`src/rtl/spi_slave_shift_pkg.sv`:
```
// Shared definitions for the SPI responder shift engine: default word
// length, FSM state encoding and SPI mode constants.
package spi_slave_shift_pkg;

    localparam int SPI_MAX_LEN = 32;

    // SPI modes as {cpol, cpha}
    localparam logic [1:0] SPI_MODE0 = 2'b00;
    localparam logic [1:0] SPI_MODE1 = 2'b01;
    localparam logic [1:0] SPI_MODE2 = 2'b10;
    localparam logic [1:0] SPI_MODE3 = 2'b11;

    typedef enum logic [0:0] {
        ST_IDLE   = 1'b0,
        ST_ACTIVE = 1'b1
    } spi_state_t;

    // Modes 0 and 3 sample on the rising sclk edge, modes 1 and 2 on the falling edge.
    function automatic logic sample_on_rise(input logic [1:0] mode);
        logic r;
        case (mode)
            SPI_MODE0, SPI_MODE3: r = 1'b1;
            SPI_MODE1, SPI_MODE2: r = 1'b0;
            default:              r = 1'b0;
        endcase
        return r;
    endfunction

endpackage

```
`src/rtl/spi_slave_shift_sync_edge.sv`:
```
// Synchroniser for one asynchronous pad input followed by one edge-detect
// flop. rise/fall are registered single-cycle pulses.
module spi_slave_shift_sync_edge #(
    parameter int   SYNC_STAGES = 2,
    parameter logic RESET_VAL   = 1'b0
) (
    input  logic wb_clk,
    input  logic wb_reset,
    input  logic din,
    output logic rise,
    output logic fall
);

    logic [SYNC_STAGES-1:0] sync_q;
    logic                   prev_q;
    logic                   level;

    assign level = sync_q[SYNC_STAGES-1];

    // Synchroniser chain, previous-value flop and registered edge pulses.
    always_ff @(posedge wb_clk or posedge wb_reset) begin
        if (wb_reset) begin
            sync_q <= {SYNC_STAGES{RESET_VAL}};
            prev_q <= RESET_VAL;
            rise   <= 1'b0;
            fall   <= 1'b0;
        end else begin
            sync_q <= {sync_q[SYNC_STAGES-2:0], din};
            prev_q <= level;
            rise   <= level & ~prev_q;
            fall   <= ~level & prev_q;
        end
    end

endmodule

```
`src/rtl/spi_slave_shift.sv`:
```
// SPI responder shift engine. Oversamples sclk/ss_n/mosi in the wb_clk domain,
// deserialises mosi into rx_data and serialises the tx holding register onto miso.
// Optional sticky overrun/underrun flags are built when SPI_SLAVE_ERR_EN is defined.
// Handshakes: tx_load is accepted only in a cycle where tx_ready=1; rx_valid stays
// high until a cycle with rx_ack=1 (unless a new word lands that same cycle).
module spi_slave_shift
    import spi_slave_shift_pkg::*;
#(
    parameter int MAX_LEN     = SPI_MAX_LEN,
    parameter int SYNC_STAGES = 2,
    localparam int LW         = $clog2(MAX_LEN),
    localparam int CW         = $clog2(MAX_LEN + 1)
) (
    input  logic               wb_clk,
    input  logic               wb_reset,
    input  logic               cpol,
    input  logic               cpha,
    input  logic               lsb,
    input  logic [LW-1:0]      len,
    input  logic [MAX_LEN-1:0] tx_data,
    input  logic               tx_load,
    output logic               tx_ready,
    output logic [MAX_LEN-1:0] rx_data,
    output logic               rx_valid,
    input  logic               rx_ack,
    input  logic               sclk,
    input  logic               ss_n,
    input  logic               mosi,
    output logic               miso,
    output logic               miso_oe,
    output logic               busy,
    output logic               err_ovr,
    output logic               err_udr,
    input  logic               err_clr
);

    spi_state_t state, next_state;

    logic               sclk_rise, sclk_fall;
    logic               ss_rise, ss_fall;
    logic [SYNC_STAGES-1:0] mosi_sync;
    logic               mosi_s;

    logic [CW-1:0]      word_len;
    logic [CW-1:0]      bit_cnt;
    logic [LW-1:0]      cur_pos;
    logic [MAX_LEN-1:0] tx_shift;
    logic [MAX_LEN-1:0] rx_shift;
    logic [MAX_LEN-1:0] rx_next;
    logic [MAX_LEN-1:0] hold_data;
    logic               hold_full;
    logic [MAX_LEN-1:0] load_word;

    logic               frame_start;
    logic               frame_abort;
    logic               active;
    logic               on_rise;
    logic               sample_edge;
    logic               shift_edge;
    logic               word_done;
    logic               word_start;

    // Position in the word of the idx-th transferred bit for the current bit order.
    function automatic logic [LW-1:0] bit_pos(input logic [CW-1:0] idx,
                                              input logic [CW-1:0] wl,
                                              input logic          lsb_first);
        logic [CW-1:0] p;
        p = lsb_first ? idx : (wl - idx - CW'(1));
        return p[LW-1:0];
    endfunction

    spi_slave_shift_sync_edge #(
        .SYNC_STAGES (SYNC_STAGES),
        .RESET_VAL   (1'b0)
    ) u_sclk_sync (
        .wb_clk   (wb_clk),
        .wb_reset (wb_reset),
        .din      (sclk),
        .rise     (sclk_rise),
        .fall     (sclk_fall)
    );

    spi_slave_shift_sync_edge #(
        .SYNC_STAGES (SYNC_STAGES),
        .RESET_VAL   (1'b1)
    ) u_ss_sync (
        .wb_clk   (wb_clk),
        .wb_reset (wb_reset),
        .din      (ss_n),
        .rise     (ss_rise),
        .fall     (ss_fall)
    );

    // Data input only needs the synchroniser; it is sampled on the sclk pulses.
    always_ff @(posedge wb_clk or posedge wb_reset) begin
        if (wb_reset) begin
            mosi_sync <= '0;
        end else begin
            mosi_sync <= {mosi_sync[SYNC_STAGES-2:0], mosi};
        end
    end

    assign mosi_s    = mosi_sync[SYNC_STAGES-1];
    assign word_len  = (len == '0) ? CW'(MAX_LEN) : CW'(len);
    assign cur_pos   = bit_pos(bit_cnt, word_len, lsb);
    assign load_word = hold_full ? hold_data : '0;
    assign on_rise   = sample_on_rise({cpol, cpha});

    assign active      = (state == ST_ACTIVE) && !ss_rise;
    assign sample_edge = active && (on_rise ? sclk_rise : sclk_fall);
    assign shift_edge  = active && (on_rise ? sclk_fall : sclk_rise);
    assign word_done   = sample_edge && ((bit_cnt + CW'(1)) == word_len);
    assign word_start  = frame_start || word_done;

    assign busy     = (state == ST_ACTIVE);
    assign miso_oe  = (state == ST_ACTIVE);
    assign tx_ready = ~hold_full;

    // Incoming word with the current mosi bit merged in at its position.
    always_comb begin
        rx_next          = rx_shift;
        rx_next[cur_pos] = mosi_s;
    end

    // FSM state register.
    always_ff @(posedge wb_clk or posedge wb_reset) begin
        if (wb_reset) begin
            state <= ST_IDLE;
        end else begin
            state <= next_state;
        end
    end

    // FSM next state: select falling starts a frame, select rising ends it.
    always_comb begin
        next_state  = state;
        frame_start = 1'b0;
        frame_abort = 1'b0;
        case (state)
            ST_IDLE: begin
                if (ss_fall) begin
                    next_state  = ST_ACTIVE;
                    frame_start = 1'b1;
                end
            end
            ST_ACTIVE: begin
                if (ss_rise) begin
                    next_state  = ST_IDLE;
                    frame_abort = 1'b1;
                end
            end
            default: next_state = ST_IDLE;
        endcase
    end

    // Shift engine: bit counter, rx/tx shifters and the registered miso bit.
    always_ff @(posedge wb_clk or posedge wb_reset) begin
        if (wb_reset) begin
            bit_cnt  <= '0;
            tx_shift <= '0;
            rx_shift <= '0;
            miso     <= 1'b0;
        end else if (frame_start) begin
            bit_cnt  <= '0;
            rx_shift <= '0;
            tx_shift <= load_word;
            // cpha=0 presents the first bit before the first sclk edge.
            miso     <= cpha ? 1'b0 : load_word[bit_pos('0, word_len, lsb)];
        end else if (frame_abort) begin
            bit_cnt  <= '0;
            rx_shift <= '0;
            miso     <= 1'b0;
        end else if (active) begin
            if (sample_edge) begin
                if (word_done) begin
                    bit_cnt  <= '0;
                    rx_shift <= '0;
                    tx_shift <= load_word;
                end else begin
                    bit_cnt  <= bit_cnt + CW'(1);
                    rx_shift <= rx_next;
                end
            end
            if (shift_edge) begin
                miso <= tx_shift[cur_pos];
            end
        end
    end

    // Receive output register; a completing word wins over a same-cycle ack.
    always_ff @(posedge wb_clk or posedge wb_reset) begin
        if (wb_reset) begin
            rx_data  <= '0;
            rx_valid <= 1'b0;
        end else if (word_done) begin
            rx_data  <= rx_next;
            rx_valid <= 1'b1;
        end else if (rx_ack) begin
            rx_valid <= 1'b0;
        end
    end

    // Transmit holding register; emptied whenever a word moves into the shifter.
    always_ff @(posedge wb_clk or posedge wb_reset) begin
        if (wb_reset) begin
            hold_data <= '0;
            hold_full <= 1'b0;
        end else if (tx_load && !hold_full) begin
            hold_data <= tx_data;
            hold_full <= 1'b1;
        end else if (word_start) begin
            hold_full <= 1'b0;
        end
    end

`ifdef SPI_SLAVE_ERR_EN
    // Sticky error flags; clearing takes priority over a same-cycle set.
    always_ff @(posedge wb_clk or posedge wb_reset) begin
        if (wb_reset) begin
            err_ovr <= 1'b0;
            err_udr <= 1'b0;
        end else if (err_clr) begin
            err_ovr <= 1'b0;
            err_udr <= 1'b0;
        end else begin
            if (word_done && rx_valid && !rx_ack) begin
                err_ovr <= 1'b1;
            end
            if (word_start && !hold_full) begin
                err_udr <= 1'b1;
            end
        end
    end
`else
    logic unused_err_clr;

    assign unused_err_clr = err_clr;
    assign err_ovr        = 1'b0;
    assign err_udr        = 1'b0;
`endif

endmodule

```
`config.mk`:
```
export PLATFORM = ihp-sg13g2
export DESIGN_NAME = spi_slave_shift
export DESIGN_NICKNAME = d
export VERILOG_FILES = /design/src/rtl/spi_slave_shift_pkg.sv /design/src/rtl/spi_slave_shift_sync_edge.sv /design/src/rtl/spi_slave_shift.sv
export SDC_FILE = /design/constraint.sdc
export NUM_CORES = 1
export LEC_CHECK = 0
export BUFFER_PORTS_ARGS = -buffer_cell sg13g2_buf_2
export CAP_MARGIN = 10
export CORE_MARGIN = 17
export CORE_UTILIZATION = 53
export CTS_CLUSTER_DIAMETER = 80
export CTS_CLUSTER_SIZE = 5
export DETAILED_ROUTE_END_ITERATION = 16
export PLACE_DENSITY_LB_ADDON = 0.1
export SETUP_SLACK_MARGIN = 0.1
export SLEW_MARGIN = 20
export SYNTH_ARGS = -nofsm -noshare
export SYNTH_HDL_FRONTEND = slang
export SYNTH_HIERARCHICAL = 1
export SYNTH_SLANG_ARGS = --single-unit
```
`constraint.sdc`:
```
create_clock -name wb_clk -period 3.24 [get_ports wb_clk]
set_input_delay 0.648 -clock wb_clk [delete_from_list [all_inputs] [get_ports wb_clk]]
set_output_delay 0.648 -clock wb_clk [all_outputs]
set_load 0.1 [all_outputs]
```
== Yosys cells after proc, flatten, opt, wreduce, memory -nomap -nowiden ==
Cells that the tools add are included.
Cells by class
  $add $sub $neg: 4
  magnitude comparators: 3
  equal/unequal tests: 5
  multiplexer cells: 44
  bitwise gates (word level): 10
  reduce and logical (&&, ||, !) cells: 24
Operators by type and width (count)
  32-bit 2-to-1 mux: 11
  6-bit 2-to-1 mux: 6
  32-bit bitwise mux: 1
  1-bit 2-to-1 mux: 19
  5-bit by 6-bit < comparator with 1-bit output, second input constant: 2
  1-bit binary-select mux with 5-bit select: 2
  5-bit 2-to-1 mux: 2
  2-bit nonzero test: 5
  5-bit by 1-bit subtractor with 5-bit output, second input constant: 2
  3-bit nonzero test: 3
  6-bit by 1-bit adder with 6-bit output, second input constant: 1
  6-bit == test: 1
  1-bit logical AND: 6
  1-bit NOT: 6
  1-bit demux with 5-bit select: 1
  5-bit by 1-bit >= comparator with 1-bit output, second input constant: 1
  5-bit zero test: 1
  5-bit subtractor: 1
  1-bit bitwise AND: 4
  2-bit == test, second input constant: 2
  1-bit case mux with 2 select lines: 2
  2-bit AND reduction: 2
  4-bit AND reduction: 1
  2-bit OR reduction: 2
  5 further kinds: 6
Word-level totals
  bits in registers: 150
  output and inout port bits: 39
  logic and storage cells: 108

== Longest topological paths before layout ==
Gate-level depths: netlist (run 1).
  depth in word-level cells: 15
  mapped depth: 12
  mapped depth without buffers: 8

== Hierarchy ==
The synthesis (run 1) kept the hierarchy.
By module, submodules not included
  spi_slave_shift: times used 1, cells each 768, area an instance 14054.2 um2, seq. area each 6858.4 um2
  spi_slave_shift_sync_edge at u_ss_sync: times used 1, cells each 9, area an instance 274.0 um2, seq. area each 244.9 um2
  spi_slave_shift_sync_edge at u_sclk_sync: times used 1, cells each 8, area an instance 268.5 um2, seq. area each 244.9 um2

== Least setup slack after synthesis (run 1) ==
No wires, ideal clock.
  path kind: input to register
  from: in len[2]
  to: reg rx_data[10]
  setup time: 0.126 ns
  data arrival time: 1.931 ns
  data required time: 3.114 ns
  setup slack: 1.183 ns
  stages on the path: 11
  buffers on the path: 3
  cell sequence: buf_4 -> nor2b_1 -> o21ai_1 -> mux2_1 -> a221oi_1 -> buf_4 -> o21ai_1 -> buf_4 -> nor3_1 -> mux2_1 -> mux2_1
On the way
  cells in the longest elaborated chain, start to end: 10
RTL lines
  start, declared: RTL line spi_slave_shift.sv:19  | input logic [LW-1:0] len,
  5-bit zero test: RTL line spi_slave_shift.sv:104  | assign word_len = (len == '0) ? CW'(MAX_LEN) : CW'(len);
  6-bit 2-to-1 mux (*): RTL line spi_slave_shift.sv:104
  5-bit subtractor: RTL line spi_slave_shift.sv:68  | p = lsb_first ? idx : (wl - idx - CW'(1));
  5-bit by 1-bit subtractor with 5-bit output: RTL line spi_slave_shift.sv:68
  5-bit 2-to-1 mux: RTL line spi_slave_shift.sv:68
  5-bit by 6-bit < comparator with 1-bit output (not written as such) or 5-bit by 1-bit >= comparator with 1-bit output (tied branches): RTL line spi_slave_shift.sv:122  | rx_next[cur_pos] = mosi_s;
  1-bit logical AND (not written as such): RTL line spi_slave_shift.sv:122
  1-bit 2-to-1 mux (not written as such): RTL line spi_slave_shift.sv:122
  1-bit demux with 5-bit select: RTL line spi_slave_shift.sv:122
  32-bit bitwise mux: RTL line spi_slave_shift.sv:122
  end signal, assigned: RTL line spi_slave_shift.sv:196  | rx_data <= rx_next;
  end, declared: RTL line spi_slave_shift.sv:23  | output logic [MAX_LEN-1:0] rx_data,
Every way passes the cells marked *; elsewhere a longest branch is shown, timed or not.
A chain may end at the register's enable or synchronous reset.

== Worst setup path in the final report (run 1) ==
  from: reg bit_cnt[3]
  to: reg rx_shift[30]
On the way
  cells in the longest elaborated chain, start to end: 13
RTL lines
  start, declared: RTL line spi_slave_shift.sv:45  | logic [CW-1:0] bit_cnt;
  start signal, assigned: RTL line spi_slave_shift.sv:180  | bit_cnt <= bit_cnt + CW'(1);
  5-bit subtractor: RTL line spi_slave_shift.sv:68
  5-bit by 1-bit subtractor with 5-bit output: RTL line spi_slave_shift.sv:68
  5-bit 2-to-1 mux: RTL line spi_slave_shift.sv:68
  5-bit by 6-bit < comparator with 1-bit output (not written as such) or 5-bit by 1-bit >= comparator with 1-bit output (tied branches): RTL line spi_slave_shift.sv:122
  1-bit logical AND (not written as such): RTL line spi_slave_shift.sv:122
  1-bit 2-to-1 mux (not written as such): RTL line spi_slave_shift.sv:122
  1-bit demux with 5-bit select: RTL line spi_slave_shift.sv:122
  32-bit bitwise mux: RTL line spi_slave_shift.sv:122
  32-bit 2-to-1 mux (*): RTL line spi_slave_shift.sv:175  | if (word_done) begin
  32-bit 2-to-1 mux (*): RTL line spi_slave_shift.sv:174  | if (sample_edge) begin
  32-bit 2-to-1 mux (*): RTL line spi_slave_shift.sv:173  | end else if (active) begin
  32-bit 2-to-1 mux (*): RTL line spi_slave_shift.sv:169  | end else if (frame_abort) begin
  32-bit 2-to-1 mux (*): RTL line spi_slave_shift.sv:163  | end else if (frame_start) begin
  end signal, assigned: RTL line spi_slave_shift.sv:181  | rx_shift <= rx_next;
  end, declared: RTL line spi_slave_shift.sv:48  | logic [MAX_LEN-1:0] rx_shift;
Every way passes the cells marked *; elsewhere a longest branch is shown, timed or not. The select of a mux whose other input is x is not followed.

==> flow_summary.ini, run 1 <==
[status]
outcome = complete, but fails checks
violations = fanout limit

[clock_tree]
cts-root-buf = buf_8
cts_tree = built
clkTransAtPathRegs_ps = 20
numCtsBuffers = 49
hold_buffers = 0
cts_sinks = 150
clock_latency_ps = 380
cts_setup_buffers = 0
htreeDepth = 5
cts-resized-gates = 0
cts.path.max_buffers = 3

[critical_path]
required_ps = 3490
arrival_ps = 2650
r2r-start = bit_cnt[3]$_DFFE_PP0P_
startpoint_type = flip-flop
cp_max_fo = 8
crit_path_start = bit_cnt[3]$_DFFE_PP0P_
criticalPathCategory = flip-flop to flip-flop
end_kind = flip-flop

[grt]
antenna_found_initial = 0
grt_most_used_layer = Metal2
grtUsageTotal_pct = 8.807
grt_pass1_wl_mm = 41.06
grt_util_metal4_pct = 0.06676
use_metal2_pct = 23.94
grt_overflow = 0
grt_use_metal3_pct = 12.48
grt_pass1_vias = 6327
grt_max_degree = 17

[power]
leakage_nw = 743.8
power_density_nw_per_um2 = 392.7
vdd_drop_max_mv = 17.05
finalPower_w = 0.006616

[routing]
routed_wirelength_mm = 25.87
vias_per_cell = 6.417
wl_per_cell_um = 27.18
dr.pass1.iters = 5
drc = 0
final_antenna_net_count = 0
drt_iter0_markers = 423
num_vias = 6109

[sta]
max_freq_ghz = 0.4178
drv_fanout = 1
min_period_ps = 2393
relSlewSlack_pct = 72.93
worstMarginPinSlew_ps = 678.7
finalHoldViolCount = 0
setup_viol = 0
fin_crit_sh_pct = 73.87
final.setup.worst_slack_ps = 846.7
clock_skew_ps = 9.666
fin_setup_tns_ps = 0
rsz0062_at_grt = no
slew_viol_final = 0

[final_layout]
drive_above_1_share_pct = 15.76
syn_to_final_growth_pct = 15.41
layout_commonest_cell = dfrbpq_1
diodes = 0
layout_common_cells = dfrbpq_1 (150), mux2_1 (112), buf_2 (86), buf_1 (85), o21ai_1 (83)
final_net_count = 992
nFillCells = 1341
fin_cells = 952

[synth]
netlist_instances = 785
synth_top_area_share_pct = 50.34
ys_top_cells_by_area = dfrbpq_1 (50%), mux2_1 (14%), o21ai_1 (5.2%)
post_synth.cell_area_avg_um2 = 18.59
synth_top_area_cell = dfrbpq_1
yosys_warnings = 5
ys_seq_area_share_pct = 50.34
ys_seq_elements = 150
syn_area_um2 = 14600
synth_cell_type_count = 37
synth_ff_type = dfrbpq_1

[placed_design]
dp_cells = 893
dp.final_hpwl_mm = 19.77
pre_cts_slack_ps = 544.6
routabilityCongestion = 0.5119
portBuffers = 83

[worst_hold_path]
min_from = u_sclk_sync/sync_q[0]$_DFF_PP0_
hp-class = flip-flop to flip-flop

[die]
design.die.area_um2 = 39980
rows = 43
taps = 0
die_h_um = 200.0
start_util_pct = 54.23
die_w_um = 200.0
io_pins = 87
coreArea_um2 = 26920

[flow_run]
maxCapViolCount = 0
[through the flow]
stage                     util, %  area [um^2]  hold WS [ps]
after floorplan                 -        14610         183.6
after global placement      56.80        15290         185.4
after detailed placement    56.80        15290         185.4
after CTS                   62.59        16850         180.2
after global routing        62.59        16850         191.7
final                       62.59        16850         194.9
[worst paths after layout]
path | depth (start not counted) | end | slack, ps
setup / recovery | 9 | rx_shift[30]$_DFFE_PP0P_ | 850
hold / removal | 0 | u_sclk_sync/sync_q[1]$_DFF_PP0_ | 190
setup reg to reg | 9 | rx_shift[30]$_DFFE_PP0P_ | 850
hold reg to reg | 0 | u_sclk_sync/sync_q[1]$_DFF_PP0_ | 190
max in group asynchronous | 5 | tx_shift[16]$_DFFE_PP0P_ | 1930
min in group asynchronous | 2 | u_ss_sync/sync_q[1]$_DFF_PP1_ | 600
[cell type report]
class / instances / area, um^2 / share of cell area, %
sequential: 150 / 7348 / 43.62
multi-input combinational: 505 / 6165 / 36.60
timing repair buffer: 171 / 1397 / 8.293
inverter: 65 / 362.9 / 2.154
clock buffer: 49 / 1504 / 8.928
tie: 2 / 14.52 / 0.08616
clock inverter: 10 / 54.43 / 0.3231
[state kept, by name, summed over array words and instances (netlist names)]
register / cells
mosi_sync: 2
u_ss_sync/sync_q: 2
tx_shift: 32
u_ss_sync/rise: 1
u_ss_sync/prev_q: 1
hold_full: 1
u_sclk_sync/prev_q: 1
rx_data: 32
rx_valid: 1
busy: 1
u_ss_sync/fall: 1
bit_cnt: 6
hold_data: 32
u_sclk_sync/sync_q: 2
u_sclk_sync/rise: 1
u_sclk_sync/fall: 1
miso: 1
rx_shift: 32
[synth_stat cells (17+ instances only)]
cell      instances
nand3_1          65
inv_1            63
nand2b_1         32
nor2_1           19
and2_1           22
mux2_1          112
a21o_1           17
dfrbpq_1        150
a21oi_1          33
o21ai_1          83
nand2_1          22
buf_1            32
[critical path, cell delays in order, from the launching register on]
cell      delay, ps
dfrbpq_1        250
buf_1           190
nand4_1         270
nor3_2          160
o21ai_1         110
a221oi_1        560
or2_1           280
buf_1           220
o21ai_1         110
a21o_1          130
[layer usage]
layer | up-vias | wire [um] | share of wire, %
Metal3 | 145 | 10580 | 41
Metal5 | - | 5 | 0.019
Metal1 | 3162 | - | -
Metal2 | 2800 | 14610 | 56
Metal4 | 2 | 681 | 2.6
[report_power, final]
group / switching [W] / internal, W / total (W)
Sequential: 0.000200 / 0.00311 / 0.00331
Clock: 0.000645 / 0.00147 / 0.00212
Combinational: 0.000615 / 0.000578 / 0.00119
[cells by family after synthesis]
| group | after synthesis | share of synthesized area (%) |
|---|---|---|
| other | 1 | 0.04972 |
| muxes | 124 | 17.05 |
| DFF | 150 | 50.34 |
| buffers and inverters | 129 | 7.371 |
| and+or+nand+nor | 222 | 14.01 |
| xor gates and xnor gates | 14 | 1.392 |
| AOI/OAI and AO/OA | 145 | 9.782 |
No activity file was read; power rests on OpenSTA's default activity.
==> inputs of run 2 (changes only) <==
Settings changed: CORE_UTILIZATION 53 to 55.
Clock period 3.24 ns to 2.3 ns, I/O delays scaled along.
==> run 2 against run 1 <==
  * The run still ends with fanout limit unresolved
  * Clock skew shrank 4.2 ps
  * Final area up 1.2%
  * Sequential power grew 41%
  * Via count rose by 0.95%
  * Sequential share of layout area is 0.50 points lower
  * Critical endpoint is now rx_data[21]$_DFFE_PP0P_
==> flow_summary.ini, run 2 (synthesis gave the netlist of run 1 again) <==
[sta]
fin_crit_sh_pct = 87.05
drv_fanout = 1
finalHoldViolCount = 0
fin_setup_tns_ps = 0
worstMarginPinSlew_ps = 368.9
rsz0062_at_grt = no
setup_viol = 0
slew_viol_final = 0
max_freq_ghz = 0.4995
min_period_ps = 2002
relSlewSlack_pct = 85.29
clock_skew_ps = 5.440

[critical_path]
critPathMaxStageDelay_ps = 220
r2r-start = bit_cnt[2]$_DFFE_PP0P_
reg2reg_slack_ps = 300
crit_slowest_cell = mux2_1
crit_path_start = bit_cnt[2]$_DFFE_PP0P_
startpoint_type = flip-flop
arrival_ps = 2260
reg2reg_depth = 11
cp_max_fo = 8
crit_chain = buf_1 > nor2b_1 > a221oi_1 > a221oi_1 > mux2_1 > nand2_1 > buf_8 > buf_1 > nand3_1 > mux2_1 > mux2_1
crit_path_end = rx_data[21]$_DFFE_PP0P_
r2r-end = rx_data[21]$_DFFE_PP0P_
required_ps = 2550
critPathMostFrequentCell = mux2_1
criticalPathCategory = flip-flop to flip-flop
end_kind = flip-flop

[die]
coreArea_um2 = 25760
design.die.area_um2 = 38770
io_pins = 87
start_util_pct = 56.67
die_w_um = 196.9
rows = 42
taps = 0
die_h_um = 196.9

[placed_design]
portBuffers = 83
dp.final_hpwl_mm = 20.08
routabilityCongestion = 0.4994

[power]
finalPower_w = 0.009359
power_density_nw_per_um2 = 549.2
vdd_drop_max_mv = 6.592
share_comb_of_total_power_pct = 18.4
clkPwrFrac_pct = 31.7
p_seq_share_pct = 49.9
leakage_nw = 668.7
p_int_w = 0.007299
sw_frac_of_total_pct = 22.01
power.switching_w = 0.002060

[final_layout]
layout_commonest_cell = dfrbpq_1
drive_above_1_share_pct = 17.10
diodes = 0
final_net_count = 1005
layout_common_cells = dfrbpq_1 (150), mux2_1 (112), buf_2 (96), o21ai_1 (83), buf_1 (83)
syn_to_final_growth_pct = 16.74

[routing]
num_vias = 6167
drt_iter0_markers = 441
metal2Wirelength_mm = 13.98
wl_metal4_mm = 1.109
drc = 0
vias_per_cell = 6.391
wl_metal3_mm = 10.89
final_antenna_net_count = 0
wl_per_cell_um = 26.93
dr.pass1.iters = 5
routed_wirelength_mm = 25.99

[clock_tree]
cts-resized-gates = 0
numCtsBuffers = 49
cts-root-buf = buf_8
cts_setup_buffers = 0
clkTransAtPathRegs_ps = 30
hold_buffers = 0
cts_sinks = 150
cts.path.max_buffers = 3
cts_tree = built
clock_latency_ps = 370
htreeDepth = 5

[grt]
grt_max_degree = 17
grt_pass1_wl_mm = 41.82
antenna_found_initial = 0
grtUsageTotal_pct = 9.076
grt_pass1_vias = 6410
grt_overflow = 0

[status]
outcome = complete, but fails checks
violations = fanout limit

[flow_run]
maxCapViolCount = 0

[worst_hold_path]
hp-class = input pin to flip-flop
==> run 2: changes by cell type in the layout (fill, tap and decap cells not counted), sizes merged <==
cell  change
buf      +13
==> run 2: how the worst min path moves through the flow <==
stage	from	slack [ps]	cells after the start	end
floorplan	mosi_sync[0]$_DFF_PP0_	180	0	mosi_sync[1]$_DFF_PP0_
global placement	u_sclk_sync/sync_q[0]$_DFF_PP0_	190	0	u_sclk_sync/sync_q[1]$_DFF_PP0_
detailed placement	u_sclk_sync/sync_q[0]$_DFF_PP0_	180	0	u_sclk_sync/sync_q[1]$_DFF_PP0_
CTS	mosi	150	1	mosi_sync[0]$_DFF_PP0_
global route	mosi	140	1	mosi_sync[0]$_DFF_PP0_
finish	sclk	180	1	u_sclk_sync/sync_q[0]$_DFF_PP0_
==> run 2: power groups by stage <==
stage | sequential [W] | combinational [W] | clock [W]
floorplan | 0.00463 | 0.00135 | 0
global placement | 0.00468 | 0.00167 | 0
detailed placement | 0.00471 | 0.00171 | 0
CTS | 0.00468 | 0.00172 | 0.00300
global route | 0.00473 | 0.00187 | 0.00312
finish | 0.00467 | 0.00172 | 0.00297
==> run 2: per-layer routing <==
| layer | global-route usage [%] | share of wire, % |
|---|---|---|
| Metal2 | 23.94 | 54 |
| Metal3 | 13.27 | 42 |
| Metal4 | 0.3306 | 4.3 |
| Metal5 | 0 | 0.035 |
==> run 2: worst max-delay path: cells and delay by family (launching register included) <==
family                 cells  cell delay, ps
multiplexers               3             500
buffers and inverters      3             410
flip-flops                 1             210
AND/OR/NAND/NOR            3             490
AO/OA/AOI/OAI              2             270
==> run 2: layout make-up <==
cell class / instances / area [um^2]
clock buffers: 49 / 1504
clock inverters: 10 / 54.43
fillers: 1221 / 8716
inverters: 65 / 362.9
multi-input cells: 505 / 6165
flip-flops and latches: 150 / 7348
tie cells: 2 / 14.52
repair buffers: 184 / 1591
==> run 2: stage by stage <==
stage / area, um^2 / cells / worst slack, ps / hold WS (ps) / util, %
6_report: 17040 / 965 / 297.9 / 181.5 / 66.16
5_1_grt: 17040 / 965 / 109.6 / 136.2 / 66.16
4_1_cts: 17040 / 965 / 303.4 / 147.6 / 66.16
3_5_place_dp: 15480 / 906 / 43.27 / 184.2 / 60.11
3_3_place_gp: 15480 / 906 / 87.36 / 185.7 / 60.11
2_1_floorplan: 14610 / 786 / 411.3 / 183.6 / -
==> inputs of run 3 (changes only) <==
Settings changed: SYNTH_HIERARCHICAL 1 to unset.
==> run 3 against run 2 <==
  * The run still ends with fanout limit unresolved
  * Total power is 1.4% lower
  * Flip-flop and latch count stayed put
  * Combinational power is 6% lower
  * Setup slack worse by 4.2 ps
  * Largest power group unchanged
  * Area after synthesis is 2.2% higher
  * Sequential power hardly changed
  * Clock power hardly changed
  * Core utilization is 0.92 points lower
  * Largest cell class unchanged
  * Clock skew is 1.4 ps higher
==> flow_summary.ini, run 3 <==
[clock_tree]
numCtsBuffers = 49
hold_buffers = 0
clkTransAtPathRegs_ps = 20
cts_setup_buffers = 0
cts_sinks = 150
cts.path.max_buffers = 3
clock_latency_ps = 370
htreeDepth = 5
cts-resized-gates = 0
cts_tree = built
cts-root-buf = buf_8

[sta]
fin_setup_tns_ps = 0
clock_skew_ps = 6.888
max_freq_ghz = 0.4984
fin_crit_sh_pct = 87.23
worstMarginPinSlew_ps = 415.4
finalHoldViolCount = 0
relSlewSlack_pct = 83.43
drv_fanout = 1
slew_viol_final = 0
setup_viol = 0
rsz0062_at_grt = no
min_period_ps = 2006

[synth]
yosys_warnings = 1
syn_area_um2 = 14930
synthTopCellsByCount = dfrbpq_1 (150), mux2_1 (112), o21ai_1 (83), nand2_1 (81), nand3_1 (47)
netlist_instances = 825
synth_top_area_cell = dfrbpq_1
synthMostInstantiatedCell = dfrbpq_1
ys_top_cells_by_area = dfrbpq_1 (49%), mux2_1 (14%), o21ai_1 (5.0%)
synth_ff_type = dfrbpq_1
synth_top_area_share_pct = 49.24
post_synth.cell_area_avg_um2 = 18.09
synth_cell_type_count = 38
ys_seq_area_share_pct = 49.24
ys_seq_elements = 150

[critical_path]
startpoint_type = flip-flop
cp_max_fo = 8
required_ps = 2550
criticalPathCategory = flip-flop to flip-flop
reg2reg_slack_ps = 290
reg2reg_depth = 9
end_kind = flip-flop
arrival_ps = 2260

[placed_design]
dp_cells = 966
routabilityCongestion = 0.5173
dp.final_hpwl_mm = 20.76
portBuffers = 83

[worst_hold_path]
whs_path_depth = 1
hp-class = input pin to flip-flop

[final_layout]
fin_cells = 1025
syn_to_final_growth_pct = 16.63
layout_commonest_cell = dfrbpq_1
diodes = 0
layout_common_cells = dfrbpq_1 (150), mux2_1 (112), buf_1 (112), buf_2 (99), o21ai_1 (83)
nFillCells = 1303
drive_above_1_share_pct = 15.80
final_net_count = 1065
finalCoreUtilization_pct = 65.24

[power]
finalPower_w = 0.009224
vdd_drop_max_mv = 5.007
leakage_nw = 702.7
power_density_nw_per_um2 = 529.9

[routing]
final_antenna_net_count = 0
drc = 0
drt_iter0_markers = 428
num_vias = 6451
wl_per_cell_um = 26.36
dr.pass1.iters = 5
vias_per_cell = 6.294
routed_wirelength_mm = 27.02

[die]
design.die.area_um2 = 39490
io_pins = 87
die_h_um = 198.7
coreArea_um2 = 26680
die_w_um = 198.7
start_util_pct = 55.94
rows = 43
taps = 0

[grt]
grt_pass1_wl_mm = 42.94
grt_overflow = 0
antenna_found_initial = 0
grt_pass1_vias = 6606
grtUsageTotal_pct = 9.226
grt_max_degree = 17

[flow_run]
maxCapViolCount = 0

[status]
violations = fanout limit
outcome = complete, but fails checks
## run 3: metal layers
layer	up-vias	wire length [um]	part of all wire [%]	track usage [%]
Metal5	-	9	0.033	0
Metal4	2	1110	4.1	0.2581
Metal3	188	11030	41	13.47
Metal2	2885	14870	55	24.40
Metal1	3376	-	-	-
## run 3: layout make-up
type	instances	area [um^2]	share of cell area (%)
Clock inverter	10	54.43	0.3127
Inverter	39	215.9	1.240
Clock buffer	49	1504	8.641
Multi-Input combinational cell	558	6436	36.97
Timing Repair Buffer	217	1834	10.54
Tie cell	2	14.52	0.08339
Sequential cell	150	7348	42.21
## run 3: cells by family (layout without fill, tap and decap cells)
| group | count (synthesis) | count (layout) | synth area share (%) |
|---|---|---|---|
| DFF | 150 | 150 | 49.24 |
| muxes | 120 | 120 | 15.66 |
| AOI/OAI and AO/OA | 152 | 152 | 9.918 |
| xor gates and xnor gates | 13 | 13 | 1.264 |
| other | 1 | 2 | 0.04863 |
| buffers and inverters | 116 | 315 | 7.598 |
| and+or+nand+nor | 273 | 273 | 16.28 |
## run 3: power by group
group | switching, W | total (W) | internal, W
Clock | 0.000893 | 0.00297 | 0.00207
Combinational | 0.000860 | 0.00162 | 0.000761
Sequential | 0.000272 | 0.00464 | 0.00437
## run 3: critical path, stage by stage, from the launching register on
cell and delay [ps]:
dfrbpq_1 260, nor2b_1 180, a21o_1 140, buf_1 180
xnor2_1 120, nor4_1 200, or3_1 290, nand3_1 230
mux2_1 170, mux2_1 110
## run 3: worst paths after layout
path	end	start
worst min register to register	u_ss_sync.sync_q[1]$_DFF_PP1_	u_ss_sync.sync_q[0]$_DFF_PP1_
max in group asynchronous	bit_cnt[3]$_DFFE_PP0P_	wb_reset
worst max register to register	rx_data[25]$_DFFE_PP0P_	bit_cnt[1]$_DFFE_PP0P_
worst min-delay path	mosi_sync[0]$_DFF_PP0_	mosi
worst max-delay path	rx_data[25]$_DFFE_PP0P_	bit_cnt[1]$_DFFE_PP0P_
min in group asynchronous	rx_data[17]$_DFFE_PP0P_	wb_reset
## run 3: through the flow
step                instance area, um^2  hold slack [ps]  setup slack [ps]
floorplan                         14930            183.6             327.9
global placement                  15850            186.3             59.54
CTS                               17410            147.3             298.3
detailed placement                15850            187.1            0.7223
finish                            17410            180.9             293.7
global route                      17410            144.2             103.1
